File: config.mk
export PLATFORM = ihp-sg13g2
export DESIGN_NAME = branch_predictor_bht
export DESIGN_NICKNAME = d
export VERILOG_FILES = /design/src/rtl/branch_predictor_bht.sv
export SDC_FILE = /design/constraint.sdc
export NUM_CORES = 1
export LEC_CHECK = 0
export BUFFER_PORTS_ARGS = -buffer_cell sg13g2_buf_2
export CORE_AREA = 18 18 226 229
export CTS_CLUSTER_SIZE = 7
export DETAILED_ROUTE_END_ITERATION = 16
export DIE_AREA = 0 0 244 247
export PLACE_DENSITY = 0.91
export SLEW_MARGIN = 10
export SYNTH_ARGS = -nofsm -noshare
export SYNTH_HDL_FRONTEND = slang
export SYNTH_HIERARCHICAL = 1
export SYNTH_SLANG_ARGS = --single-unit
File: constraint.sdc
create_clock -name clk -period 1.4 [get_ports clk]
set_clock_uncertainty 0.1 [all_clocks]
set_input_delay 0.07 -clock clk [delete_from_list [all_inputs] [get_ports clk]]
set_output_delay 0.07 -clock clk [all_outputs]
set_load 0.005 [all_outputs]
File: src/rtl/branch_predictor_bht.sv
// Tagged branch history table: combinational decode-stage lookup, MEM-stage counter training.
// Optional lookup/mispredict statistics counters are built when BPRED_STATS_EN is defined.

module bht_entry #(
  parameter int CNT_W  = 2,
  parameter int TW     = 8,
  parameter bit TAG_EN = 1'b1
) (
  input  logic             clk,
  input  logic             rst_n,
  input  logic             i_clear,
  input  logic             i_we,
  input  logic [TW-1:0]    i_tag,
  input  logic             i_taken,
  output logic             o_valid,
  output logic [TW-1:0]    o_tag,
  output logic [CNT_W-1:0] o_cnt
);
  localparam logic [CNT_W-1:0] CNT_MAX = '1;
  localparam logic [CNT_W-1:0] WEAK_T  = CNT_W'(1) << (CNT_W-1);
  localparam logic [CNT_W-1:0] WEAK_NT = WEAK_T - CNT_W'(1);

  logic             r_valid;
  logic [TW-1:0]    r_tag;
  logic [CNT_W-1:0] r_cnt;
  logic             w_hit;

  assign w_hit = r_valid & (!TAG_EN || (r_tag == i_tag));

  always_ff @(posedge clk or negedge rst_n) begin
    if (!rst_n) begin
      r_valid <= 1'b0;
      r_tag   <= '0;
      r_cnt   <= WEAK_NT;
    end else if (i_clear) begin
      r_valid <= 1'b0;
    end else if (i_we) begin
      r_valid <= 1'b1;
      r_tag   <= i_tag;
      if (w_hit) begin
        if (i_taken && r_cnt != CNT_MAX)   r_cnt <= r_cnt + CNT_W'(1);
        else if (!i_taken && r_cnt != '0) r_cnt <= r_cnt - CNT_W'(1);
      end else begin
        // a miss re-allocates the slot at the weak state matching the outcome
        r_cnt <= i_taken ? WEAK_T : WEAK_NT;
      end
    end
  end

  assign o_valid = r_valid;
  assign o_tag   = r_tag;
  assign o_cnt   = r_cnt;
endmodule

module branch_predictor_bht #(
  parameter int ENTRIES = 16,
  parameter int CNT_W   = 2,
  parameter int TAG_W   = 8
) (
  input  logic        clk,
  input  logic        rst_n,
  input  logic        clear,
  input  logic        lookup_valid,
  input  logic [31:0] lookup_pc,
  input  logic [31:0] lookup_offset,
  output logic        predict_taken,
  output logic [31:0] predict_target,
  input  logic        update_valid,
  input  logic [31:0] update_pc,
  input  logic        update_taken,
  input  logic        update_mispredict,
  output logic [31:0] stat_lookups,
  output logic [31:0] stat_mispredicts
);
  localparam int IDX = $clog2(ENTRIES);
  localparam int TW  = (TAG_W > 0) ? TAG_W : 1;

  logic [ENTRIES-1:0]            w_valid;
  logic [ENTRIES-1:0][TW-1:0]    w_tag;
  logic [ENTRIES-1:0][CNT_W-1:0] w_cnt;
  logic [ENTRIES-1:0]            w_we;
  logic [IDX-1:0]                w_lk_idx, w_up_idx;
  logic [TW-1:0]                 w_lk_tag, w_up_tag;
  logic                          w_lk_hit;
  logic                          w_unused;

  assign w_lk_idx = lookup_pc[IDX+1:2];
  assign w_up_idx = update_pc[IDX+1:2];

  generate
    if (TAG_W > 0) begin : g_tag
      assign w_lk_tag = lookup_pc[IDX+TAG_W+1:IDX+2];
      assign w_up_tag = update_pc[IDX+TAG_W+1:IDX+2];
    end else begin : g_notag
      assign w_lk_tag = '0;
      assign w_up_tag = '0;
    end
  endgenerate

  genvar gi;
  generate
    for (gi = 0; gi < ENTRIES; gi++) begin : g_ent
      assign w_we[gi] = update_valid && (w_up_idx == IDX'(gi));
      bht_entry #(.CNT_W(CNT_W), .TW(TW), .TAG_EN(TAG_W > 0)) u_ent (
        .clk     (clk),
        .rst_n   (rst_n),
        .i_clear (clear),
        .i_we    (w_we[gi]),
        .i_tag   (w_up_tag),
        .i_taken (update_taken),
        .o_valid (w_valid[gi]),
        .o_tag   (w_tag[gi]),
        .o_cnt   (w_cnt[gi])
      );
    end
  endgenerate

  // reads the registered entry, so a same-cycle update to this slot is not visible yet
  assign w_lk_hit       = w_valid[w_lk_idx] & ((TAG_W == 0) || (w_tag[w_lk_idx] == w_lk_tag));
  assign predict_taken  = lookup_valid & w_lk_hit & w_cnt[w_lk_idx][CNT_W-1];
  assign predict_target = lookup_pc + lookup_offset;

`ifdef BPRED_STATS_EN
  logic [31:0] r_stat_lk, r_stat_mis;
  always_ff @(posedge clk or negedge rst_n) begin
    if (!rst_n) begin
      r_stat_lk  <= '0;
      r_stat_mis <= '0;
    end else begin
      if (lookup_valid)                      r_stat_lk  <= r_stat_lk + 32'd1;
      if (update_valid && update_mispredict) r_stat_mis <= r_stat_mis + 32'd1;
    end
  end
  assign stat_lookups     = r_stat_lk;
  assign stat_mispredicts = r_stat_mis;
  assign w_unused         = ^update_pc;
`else
  assign stat_lookups     = 32'b0;
  assign stat_mispredicts = 32'b0;
  assign w_unused         = ^{update_pc, update_mispredict};
`endif
endmodule

==> Word-level counts from Yosys, hierarchy flattened <==
Cells that the tools add are included.
{ "classes": {"addsub": 33, "mul": 0, "n_div": 0, "n_lt_le_gt_ge": 1, "n_eq_ne": 64, "shift": 0, "muxes": 87, "n_bitwise": 20, "reduce_logical": 114} }
{ "ops": {"columns": ["op", "n"], "rows": [
  ["$eq 8x8->1", 17],
  ["$mux 2", 50],
  ["$reduce_bool 2->1", 32],
  ["$logic_and 1x1->1", 48],
  ["$ne 3x3->1 const B", 16],
  ["$reduce_and 3->1", 16],
  ["$mux 1", 33],
  ["$add 2x1->2 const B", 16],
  ["$add 32x32->32", 1],
  ["$bmux 8 s4", 1],
  ["$eq 4x4->1 const B", 8],
  ["$ne 2x2->1 const B", 16],
  ["$reduce_and 2->1", 16],
  ["$sub 2x1->2 const B", 16],
  ["$and 1x1->1", 19],
  ["$eq 4x3->1 const B", 4],
  ["$bmux 2 s4", 1],
  ["$eq 4x2->1 const B", 2],
  ["$mux 8", 1],
  ["$lt 4x5->1 const B", 1],
  ["$bmux 1 s4", 1],
  ["$eq 4x1->1 const B", 1],
  ["$logic_not 4->1", 1],
  ["$logic_not 1->1", 1],
  ["$not 1->1", 1]
]} }
{ "totals": {"ff_bits": 176, "latch_bits": 0, "ramBits": 0, "rom_bits": 0, "inputBits": 103, "elab_cells": 367, "memories": 0} }

==> Depth between registers and ports, before layout <==
Gate-level depths: netlist of the first run.
{ "logic_depth": {"ltp_word": 6, "mapped_depth": 12, "ltp_nobuf": 10} }

==> Hierarchy <==
The synthesis of the first run kept the hierarchy.
{ "modules_own_cells": {"columns": ["mod", "instances", "cells_each", "area_each_um2", "seq_area_each_um2"], "rows": [
  ["bht_entry", 16, 50, 1034.2, 538.9],
  ["branch_predictor_bht", 1, 546, 6419.1, 0.0]
]} }

==> Least setup slack after synthesis of the first run <==
OpenSTA, ideal clock, no wires.
{ "synth_path": {"path_kind": "input port to output port", "from": "input port lookup_pc[2]", "to": "output port predict_taken", "arrival_ns": 1.383, "path_slack_ns": -0.153, "path_stages": 8, "n_path_buf": 4, "path_cell_list": "buf_4 buf_2 buf_2 buf_1 mux4_1 mux4_1 xor2_1 nor4_1"} }
{ "synth_between": {"elab_chain_len": 6} }
{ "synth_lines": {"columns": ["element", "line_no", "rtl"], "rows": [
  ["from (decl)", "64", "input logic [31:0] lookup_pc,"],
  ["$bmux 8 s4", "119", "assign w_lk_hit = w_valid[w_lk_idx] & ((TAG_W == 0) || (w_tag[w_lk_idx] == w_lk_tag));"],
  ["$mux 8 (not written as such)", "119", null],
  ["$eq 8x8->1", "119", null],
  ["$and 1x1->1", "119", null],
  ["$and 1x1->1", "120", "assign predict_taken = lookup_valid & w_lk_hit & w_cnt[w_lk_idx][CNT_W-1];"],
  ["$and 1x1->1 *", "120", null],
  ["to (decl)", "66", "output logic predict_taken,"]
]} }
Mark *: on every way between the ends. The rest lies on a longest branch, timed or not. The select of a mux whose other input is x is not followed.

==> Worst setup path in the final report of the first run <==
{ "layout_path": {"from": "register g_ent[13].u_ent.r_tag[7]", "to": "output port predict_taken"} }
{ "layout_between": {"elab_chain_len": 6} }
{ "layout_lines": {"columns": ["element", "line_no", "rtl"], "rows": [
  ["from (decl)", "24", "logic [TW-1:0] r_tag;"],
  ["from (signal assigned)", "39", "r_tag <= i_tag;"],
  ["$bmux 8 s4", "119", null],
  ["$mux 8 (not written as such)", "119", null],
  ["$eq 8x8->1", "119", null],
  ["$and 1x1->1", "119", null],
  ["$and 1x1->1 (2 in a row)", "120", null]
]} }
Every way passes these cells. The select of a mux whose other input is x is not followed.

==> qor.txt, run 1 <==
Initial antenna violation count -> 0
Routed Metal3 length -> 27.7 mm
Failing checks -> max-fanout violations, negative setup slack
Yosys warnings -> 19
Post-route core utilization -> 68.8%
RSZ-0062 raised after global routing -> yes
Vias in the first global route -> 12800
Row Count -> 55
Port Buf Inserts -> 114
Worst Path Buf+Inv -> 1
Worst skew pair latency -> 390 ps
CP cell instances -> mux4_1 > mux4_1 > xor2_1 > nor4_2 > nand4_1 > nor4_2 > buf_2
TAP cells -> 0
Clock Tree Root -> buf_8
CTS tree -> built
Final Setup Violations -> 32
DR vias -> 14000
Final RePlAce weighted congestion -> 0.480
Share of layout cells above drive strength 1 -> 20.5%
Power per cell area -> 610 mW/mm2
Reg-to-Reg Start -> g_ent[12].u_ent/o_tag[1]
DP HPWL -> 45.8 mm
Post-layout min period -> 1930 ps
Critical path's top delay family -> multiplexers
Setup ws final -> -531 ps
Arrival @ worst endpoint -> 1760 ps
GRT Total Usage -> 14.9%
Final Hold Violating Endpoints -> 0
Outcome -> complete, but fails checks
DR vias/cell -> 7.39
Clock Sinks -> 176
Fin Hold WS -> 17.7 ps
# diodes -> 0
Setup TNS Final -> -7360 ps
DR WL Metal4 -> 12.7 mm
Worst slew pin tran -> 323 ps
DRC -> 0
Worst R2R End -> g_ent[12].u_ent/o_cnt[1]
Max-fanout violation count -> 1
Wire length on Metal2 -> 32.3 mm
Syn Inst Count -> 1330
Starting DRT DRC Count -> 1660
Final #Nets -> 1988
Crit path required time -> 1230 ps
CTS Buf Count -> 49
Post-Syn Area per Cell -> 17.2 um2
Io pins -> 200
Die X -> 244 um
Initial Util -> 53.1%
Max cap viols -> 0
Fin. max-slew vios -> 0
R2R setup slack -> -100 ps
Synth Cell Area -> 0.0229 mm2
Area growth syn-to-layout -> 29.7%
Bufs on Longest Clock Path -> 3
Worst Hold Class -> primary input to asynchronous set/reset pin
Critical Path Source Type -> flop
Worst-path maximum fanout -> 2
Die height -> 247 um
Critical path type -> flop to output pin
Maximum vdd ir drop -> 0.0135 V
Clock-pin slew on the worst setup and hold paths -> 30 ps
Leakage -> 1120 nW
Crit. End Element -> output pin
Core Box Area -> 0.0431 mm2
Fmax -> 0.518 GHz
Area of the die -> 0.0603 mm2
GRT overflow -> 0
WP depth -> 7
Relative slew slack -> 87.1%
Placed cells -> 1757
First-pass GRT wire length -> 102 mm
Drt pass-1 iters -> 5
WL/cell -> 38.4 um
Period utilisation layout -> 138%
CP max stage cell -> mux4_1
Final Non-Filler Cells -> 1899
Total Routed Length -> 73.0 mm
H-Tree Depth -> 5
ANT nets after route -> 0
Largest net degree at the start of global routing -> 17
Crit path largest cell delay -> 280 ps
R2r worst-path depth -> 6
Final Power -> 18.1 mW
[sequential cells by signal, summed over array words and instances (netlist names)]
name / flops
g_ent.u_ent/o_tag: 128
g_ent.u_ent/o_cnt: 32
g_ent.u_ent/o_valid: 16
[timing repair]
item	4_1_cts	5_1_grt
setup buffers	24	47
gates resized for setup	27	93
endpoints found under the setup margin	27	76
pin swaps	34	75
endpoints found under the hold margin	55	1
hold buffers	22	1
[area by class of cell]
type                            instances  area, um2
Sequential cell                       176       8630
Inverter                               21        114
Clock buffer                           49       1500
Timing Repair Buffer                  564       5520
Clock inverter                         16       87.1
Fill cell                            1712      13400
Multi-Input combinational cell       1009      13400
Tie cell                               64        464
[how the worst max path moves through the flow]
stage                             start                 end
6_report       g_ent[13].u_ent/o_tag[7]       predict_taken
2_1_floorplan          lookup_offset[1]  predict_target[17]
5_1_grt        g_ent[15].u_ent/o_tag[7]       predict_taken
3_3_place_gp               lookup_pc[1]  predict_target[17]
4_1_cts        g_ent[15].u_ent/o_tag[6]       predict_taken
3_5_place_dp               lookup_pc[1]  predict_target[31]
[metal layers]
layer   vias to the layer above  global-route usage, %  part of all wire [%]
Metal5                        -                      0                  0.31
Metal4                       66                   4.10                    17
Metal3                     1418                   20.0                    38
Metal2                     6647                   37.4                    44
Metal1                     5909                      -                     -
[stage by stage]
step | area (um2) | worst slack [ps]
2_1_floorplan | 23500 | -12.0
3_3_place_gp | 26700 | -298
3_5_place_dp | 26700 | -387
4_1_cts | 29000 | -518
5_1_grt | 29700 | -655
6_report | 29700 | -531
[where the power goes]
| part | switching (mW) | internal [mW] | total [mW] |
|---|---|---|---|
| sequential | 0.641 | 8.05 | 8.69 |
| combinational | 2.11 | 1.99 | 4.10 |
| clock | 1.89 | 3.43 | 5.32 |
[placed cells by master (no fill, tap or decap), drive strengths merged, types with 30 or more instances in the layout]
cell and instances:
mux2 130, nand2 65, nand4 36, nor4 35, o21ai 83, mux4 41
nor2b 39, nor2 95, xnor2 49, nand3 44, nand2b 42, dfrbpq 176
a21oi 44, xor2 146, inv 37, and2 30, buf 590, nor3 57
tielo 64
(Power assumes the default switching activity.)
==> run 2, diff against run 1 <==
--- a/config.mk
+++ b/config.mk
@@ -6,13 +6,14 @@
 export NUM_CORES = 1
 export LEC_CHECK = 0
 export BUFFER_PORTS_ARGS = -buffer_cell sg13g2_buf_2
-export CORE_AREA = 18 18 226 229
+export CORE_AREA = 17 17 225 228
 export CTS_CLUSTER_SIZE = 7
 export DETAILED_ROUTE_END_ITERATION = 16
-export DIE_AREA = 0 0 244 247
+export DIE_AREA = 0 0 242 245
 export PLACE_DENSITY = 0.91
 export SLEW_MARGIN = 10
 export SYNTH_ARGS = -nofsm -noshare
 export SYNTH_HDL_FRONTEND = slang
 export SYNTH_HIERARCHICAL = 1
 export SYNTH_SLANG_ARGS = --single-unit
+export TNS_END_PERCENT = 30
==> run 2 against run 1 <==
Effect of this change: the flow still finishes with violations (max-fanout violations, negative setup slack); final cell count increased by 0.26%; die area decreased by 1.6%; final area shrank 0.41%; global-route usage up 0.48 points; largest power group unchanged; highest routed layer unchanged.
==> qor.txt, run 2 (synthesis gave the netlist of run 1 again) <==
Row Count -> 55 (unchanged)
Leakage -> 1130 nW (+0.92%)
Setup ws final -> -601 ps (-70.6 ps)
Worst skew pair latency -> 380 ps (about the same)
NetSw -> 4.55 mW (-1.7%)
Max cap viols -> 0 (unchanged)
TAP cells -> 0 (unchanged)
Reg-to-Reg Start -> g_ent[9].u_ent/o_tag[3]
Port Buf Inserts -> 114 (unchanged)
Initial Util -> 53.1% (unchanged)
Final Power -> 18.0 mW (-0.57%)
Worst-path maximum fanout -> 2 (unchanged)
Clock-pin slew on the worst setup and hold paths -> 30 ps (about the same)
Largest net degree at the start of global routing -> 17 (unchanged)
Final Cell Area -> 0.0296 mm2 (-0.41%)
Fill cell total of the finished layout -> 1675 (-2.2%)
Seq pwr share -> 48.2% (+0.2 points)
Failing checks -> max-fanout violations, negative setup slack
Most common cell after layout, fill and taps aside -> buf_1
Area growth syn-to-layout -> 29.2%
Most frequent cells in the layout -> 319 x buf_1, 171 x dfrbpq_1, 169 x buf_2
Initial antenna violation count -> 0 (unchanged)
Max FFs per register -> 128 (unchanged)
GRT Total Usage -> 15.3% (+0.48 points)
Maximum vdd ir drop -> 0.0130 V (-3.8%)
RSZ-0062 raised after global routing -> yes
Clock Sinks -> 176 (unchanged)
Placed cells -> 1759 (+0.11%)
Fin. max-slew vios -> 0 (unchanged)
ANT nets after route -> 0 (unchanged)
Vias in the first global route -> 12900 (+0.66%)
CTS tree -> built
Final #Nets -> 1993 (+0.25%)
Drt pass-1 iters -> 5 (unchanged)
HP Start -> update_pc[4]
Area of the die -> 0.0593 mm2 (-1.6%)
DR vias/cell -> 7.36 (-0.48%)
Critical Path Source Type -> flop
Combinational Power Share -> 22.5% (about the same)
First-pass GRT wire length -> 103 mm (+1.5%)
Critical path type -> flop to output pin
Total Routed Length -> 73.4 mm (+0.53%)
Sw Ratio -> 25.3% (-0.28 points)
Clock power frac -> 29.3% (about the same)
Core Box Area -> 0.0431 mm2 (unchanged)
Crit. End Element -> output pin
Final Hold Violating Endpoints -> 0 (unchanged)
Power per cell area -> 609 mW/mm2 (-0.16%)
Fin Hold WS -> 11.9 ps (-5.80 ps)
Clock Tree Root -> buf_8
Worst slew pin tran -> 308 ps (-15.3 ps)
WL/cell -> 38.5 um (+0.27%)
Outcome -> complete, but fails checks
Share of layout cells above drive strength 1 -> 19.9% (-0.63 points)
Fmax -> 0.500 GHz (-3.5%)
Final Non-Filler Cells -> 1904 (+0.26%)
GRT overflow -> 0 (unchanged)
Post-place setup slack -> -381 ps (+5.93 ps)
Io pins -> 200 (unchanged)
DRC -> 0 (unchanged)
Area of the multi-input gates -> 0.0133 mm2 (-0.53%)
Post-layout min period -> 2000 ps (+70.6 ps)
Final RePlAce weighted congestion -> 0.501 (+4.3%)
Starting DRT DRC Count -> 1392 (-16%)
Relative slew slack -> 87.7% (+0.61 points)
H-Tree Depth -> 5 (unchanged)
Die height -> 245 um (-0.81%)
P_int -> 13.4 mW (-0.19%)
CTS Buf Count -> 49 (unchanged)
Worst Hold Class -> primary input to flop
Period utilisation layout -> 143% (+5.0 points)
# diodes -> 0 (unchanged)
DP HPWL -> 47.1 mm (+2.8%)
Die X -> 242 um (-0.82%)
Arrival @ worst endpoint -> 1830 ps (+70 ps)
Crit path required time -> 1230 ps (about the same)
Final Setup Violations -> 53 (+66%)
Dpl cell area -> 0.0267 mm2 (about the same)
DR vias -> 14000 (-0.22%)
Worst setup startpoint -> g_ent[3].u_ent/o_tag[7]
Register Area -> 0.00863 mm2 (about the same)
Max-fanout violation count -> 1 (unchanged)
Bufs on Longest Clock Path -> 3 (unchanged)
run 2: worst max-delay path: stages (launching register included):
cell	delay, ps
dfrbpq_2	210
mux4_1	240
mux4_1	220
xor2_1	140
nor4_2	180
nand4_1	210
nor4_2	130
buf_2	130
run 2: layer usage:
| layer | share of wire (%) | GRT usage (%) | vias up | wire length (um) |
|---|---|---|---|---|
| Metal1 | - | - | 5915 | - |
| Metal2 | 45 | 39.3 | 6596 | 33200 |
| Metal3 | 37 | 19.7 | 1459 | 27100 |
| Metal4 | 17 | 4.78 | 39 | 12800 |
| Metal5 | 0.34 | 0 | - | 253 |
run 2: through the flow:
stage / utilization [%] / TNS [ps]
after CTS: 67.8 / -7200
final: 68.6 / -8800
after detailed placement: 61.8 / -7580
after global placement: 61.8 / -4910
after floorplan: - / -74.0
after global routing: 68.6 / -11650
run 2: power groups by stage:
stage	clock network [mW]	logic, mW	registers, mW
2_1_floorplan	0	2.05	8.52
3_3_place_gp	0	3.24	8.55
3_5_place_dp	0	3.50	8.61
4_1_cts	5.15	3.76	8.61
5_1_grt	5.43	4.26	8.73
6_report	5.27	4.05	8.68
run 2: what timing repair did:
item | CTS | global route
gates resized for setup | 24 | 68
setup buffers | 53 | 17
endpoints found under the hold margin | 62 | 1
endpoints found under the setup margin | 35 | 71
hold buffers | 25 | 1
pin swaps | 44 | 42
run 2: worst paths after layout:
kind / endpoint / slack, ps / depth (start not counted)
max reg2reg: g_ent[9].u_ent/o_cnt[1] / -180 / 7
max: predict_taken / -600 / 7
min reg2reg: g_ent[3].u_ent/o_cnt[1] / 210 / 1
min in group asynchronous: g_ent[0].u_ent/o_tag[3] / 260 / 2
max in group asynchronous: g_ent[9].u_ent/o_tag[6] / 290 / 5
min: g_ent[9].u_ent/o_valid / 10 / 5
run 2: cell type report:
cell class | count | share of cell area [%]
clock buffers | 49 | 5.09
clock inverters | 16 | 0.295
inverters | 21 | 0.387
multi-input cells | 1009 | 45.0
flip-flops and latches | 176 | 29.2
tie cells | 64 | 1.57
repair buffers | 569 | 18.5
==> run 3, diff against run 2 <==
--- a/config.mk
+++ b/config.mk
@@ -16,4 +16,4 @@
 export SYNTH_HDL_FRONTEND = slang
 export SYNTH_HIERARCHICAL = 1
 export SYNTH_SLANG_ARGS = --single-unit
-export TNS_END_PERCENT = 30
+export TNS_END_PERCENT = 10
==> run 3 against run 2 <==
Effect of this change: the flow still finishes with violations (max-fanout violations, negative setup slack); utilization decreased by 0.77 points; final area is 1.1% lower; clock-buffer cell count did not move; largest power group unchanged; first-iteration DRC count grew 3.8%; sequential share of layout area up 0.36 points; setup slack better by 97 ps; register-to-register slack about the same.
==> qor.txt, run 3 (synthesis gave the netlist of run 1 again) <==
Final #Nets -> 1966 (-1.4%)
Outcome -> complete, but fails checks
P_int -> 13.4 mW (-0.29%)
Initial antenna violation count -> 0 (unchanged)
Period utilisation layout -> 136% (-7.0 points)
Power per cell area -> 608 mW/mm2 (-0.17%)
Max FFs per register -> 128 (unchanged)
Clock-pin slew on the worst setup and hold paths -> 30 ps (about the same)
Clock Tree Root -> buf_8
Port Buf Inserts -> 114 (unchanged)
Worst slew pin tran -> 288 ps (-19.9 ps)
Io pins -> 200 (unchanged)
Fin. max-slew vios -> 0 (unchanged)
TAP cells -> 0 (unchanged)
Failing checks -> max-fanout violations, negative setup slack
# diodes -> 0 (unchanged)
DR vias/cell -> 7.16 (-2.7%)
CTS Buf Count -> 49 (unchanged)
Post-layout min period -> 1900 ps (-97.4 ps)
Critical path type -> flop to output pin
Critical Path Source Type -> flop
DR vias -> 13400 (-4.0%)
Worst Hold Class -> primary input to flop
RSZ-0062 raised after global routing -> yes
Sw Ratio -> 24.5% (-0.75 points)
ANT nets after route -> 0 (unchanged)
Share of layout cells above drive strength 1 -> 19.3% (-0.62 points)
Initial Util -> 53.1% (unchanged)
Total Routed Length -> 67.3 mm (-8.3%)
Drt pass-1 iters -> 5 (unchanged)
DRC -> 0 (unchanged)
Max cap viols -> 0 (unchanged)
Die height -> 245 um (unchanged)
Arrival @ worst endpoint -> 1730 ps (-100 ps)
GRT overflow -> 0 (unchanged)
Combinational Power Share -> 21.9% (-0.6 points)
Setup TNS Final -> -8570 ps (+232 ps)
Fmax -> 0.525 GHz (+5.1%)
WL/cell -> 35.9 um (-6.9%)
Dpl cell area -> 0.0267 mm2 (+0.27%)
Vias in the first global route -> 12600 (-2.7%)
Final RePlAce weighted congestion -> 0.499 (-0.40%)
Hold path depth -> 5 (unchanged)
Crit. End Element -> output pin
CTS tree -> built
Leakage -> 1140 nW (+0.95%)
Setup ws final -> -504 ps (+97.4 ps)
Starting DRT DRC Count -> 1445 (+3.8%)
DP HPWL -> 45.9 mm (-2.5%)
Final Setup Violations -> 34 (-36%)
R2r worst-path depth -> 7 (unchanged)
Core Box Area -> 0.0431 mm2 (unchanged)
Worst skew pair latency -> 390 ps (about the same)
Final Hold Violating Endpoints -> 0 (unchanged)
Most common cell after layout, fill and taps aside -> buf_1
H-Tree Depth -> 5 (unchanged)
Clock power frac -> 29.4% (about the same)
Worst-path maximum fanout -> 2 (unchanged)
Row Count -> 55 (unchanged)
Largest net degree at the start of global routing -> 17 (unchanged)
Max-fanout violation count -> 1 (unchanged)
Post-route core utilization -> 67.8% (-0.77 points)
Clock Sinks -> 176 (unchanged)
Maximum vdd ir drop -> 0.00710 V (-45%)
Area growth syn-to-layout -> 27.7%
NetSw -> 4.36 mW (-4.2%)
GRT Total Usage -> 14.4% (-0.89 points)
Crit path required time -> 1230 ps (about the same)
Most frequent cells in the layout -> 298 x buf_1, 166 x dfrbpq_1, 164 x buf_2
Seq pwr share -> 48.8% (+0.6 points)
Area of the die -> 0.0593 mm2 (unchanged)
Relative slew slack -> 88.5% (+0.79 points)
Die X -> 242 um (unchanged)
First-pass GRT wire length -> 98.5 mm (-4.4%)
Final Cell Area -> 0.0292 mm2 (-1.1%)
Bufs on Longest Clock Path -> 3 (unchanged)
==> run 3: changes by cell type in the layout (fill, tap and decap cells not counted), sizes merged <==
cell / previous run / this run
dlygate4sd3: 18 / 14
buf: 592 / 571
dlygate4sd2: 7 / 5
==> run 3: worst paths after layout <==
path | startpoint | slack, ps | endpoint
worst max-delay path | g_ent[9].u_ent/o_tag[3] | -500 | predict_taken
worst min-delay path | update_pc[11] | 30 | g_ent[5].u_ent/o_cnt[1]
worst max register to register | g_ent[6].u_ent/o_tag[3] | -170 | g_ent[6].u_ent/o_cnt[1]
worst min register to register | g_ent[2].u_ent/o_cnt[0] | 210 | g_ent[2].u_ent/o_cnt[1]
max in group asynchronous | rst_n | 400 | g_ent[14].u_ent/o_valid
min in group asynchronous | rst_n | 250 | g_ent[0].u_ent/o_cnt[0]
==> run 3: layout make-up <==
cell class                      instances  area [um2]
Clock buffer                           49        1500
Clock inverter                         16        87.1
Fill cell                            1750       13900
Inverter                               21         114
Multi-Input combinational cell       1009       13200
Sequential cell                       176        8640
Tie cell                               64         464
Timing Repair Buffer                  542        5240
==> run 3: power groups by stage <==
| stage | Combinational (mW) | Sequential, mW | Clock (mW) |
|---|---|---|---|
| floorplan | 2.03 | 8.52 | 0 |
| global placement | 3.23 | 8.54 | 0 |
| detailed placement | 3.47 | 8.61 | 0 |
| CTS | 3.72 | 8.63 | 5.15 |
| global route | 4.12 | 8.72 | 5.39 |
| finish | 3.89 | 8.67 | 5.22 |
==> run 3: per-layer routing <==
metal | global-route usage, % | up-vias | routed length (um)
Metal5 | 0 | - | 84
Metal2 | 37.0 | 6307 | 31200
Metal4 | 3.91 | 17 | 10300
Metal3 | 19.1 | 1255 | 25800
Metal1 | - | 5864 | -
==> run 3: worst max-delay path: stages, from the launching register on <==
cell	delay (ps)
dfrbpq_2	210
mux4_1	230
mux4_1	210
xor2_1	120
nor4_2	150
nand4_1	160
nor4_2	120
buf_2	130
==> run 3: metrics by stage <==
stage,cells,hold slack [ps],worst slack (ps),total power [mW]
after floorplan,1393,25.9,-47.4,10.6
after global placement,1759,189,-320,11.8
after detailed placement,1759,201,-459,12.1
after CTS,1883,12.1,-511,17.5
after global routing,1877,15.4,-586,18.2
final,1877,27.8,-504,17.8
==> run 3: timing repair <==
action / CTS / global route
endpoints found under the setup margin: 28 / 60
pin swaps: 33 / 35
cloned: 0 / 0
setup buffers: 39 / 8
hold buffers: 20 / 0
hold endpoints to repair: 69 / 0
gates resized for setup: 30 / 36
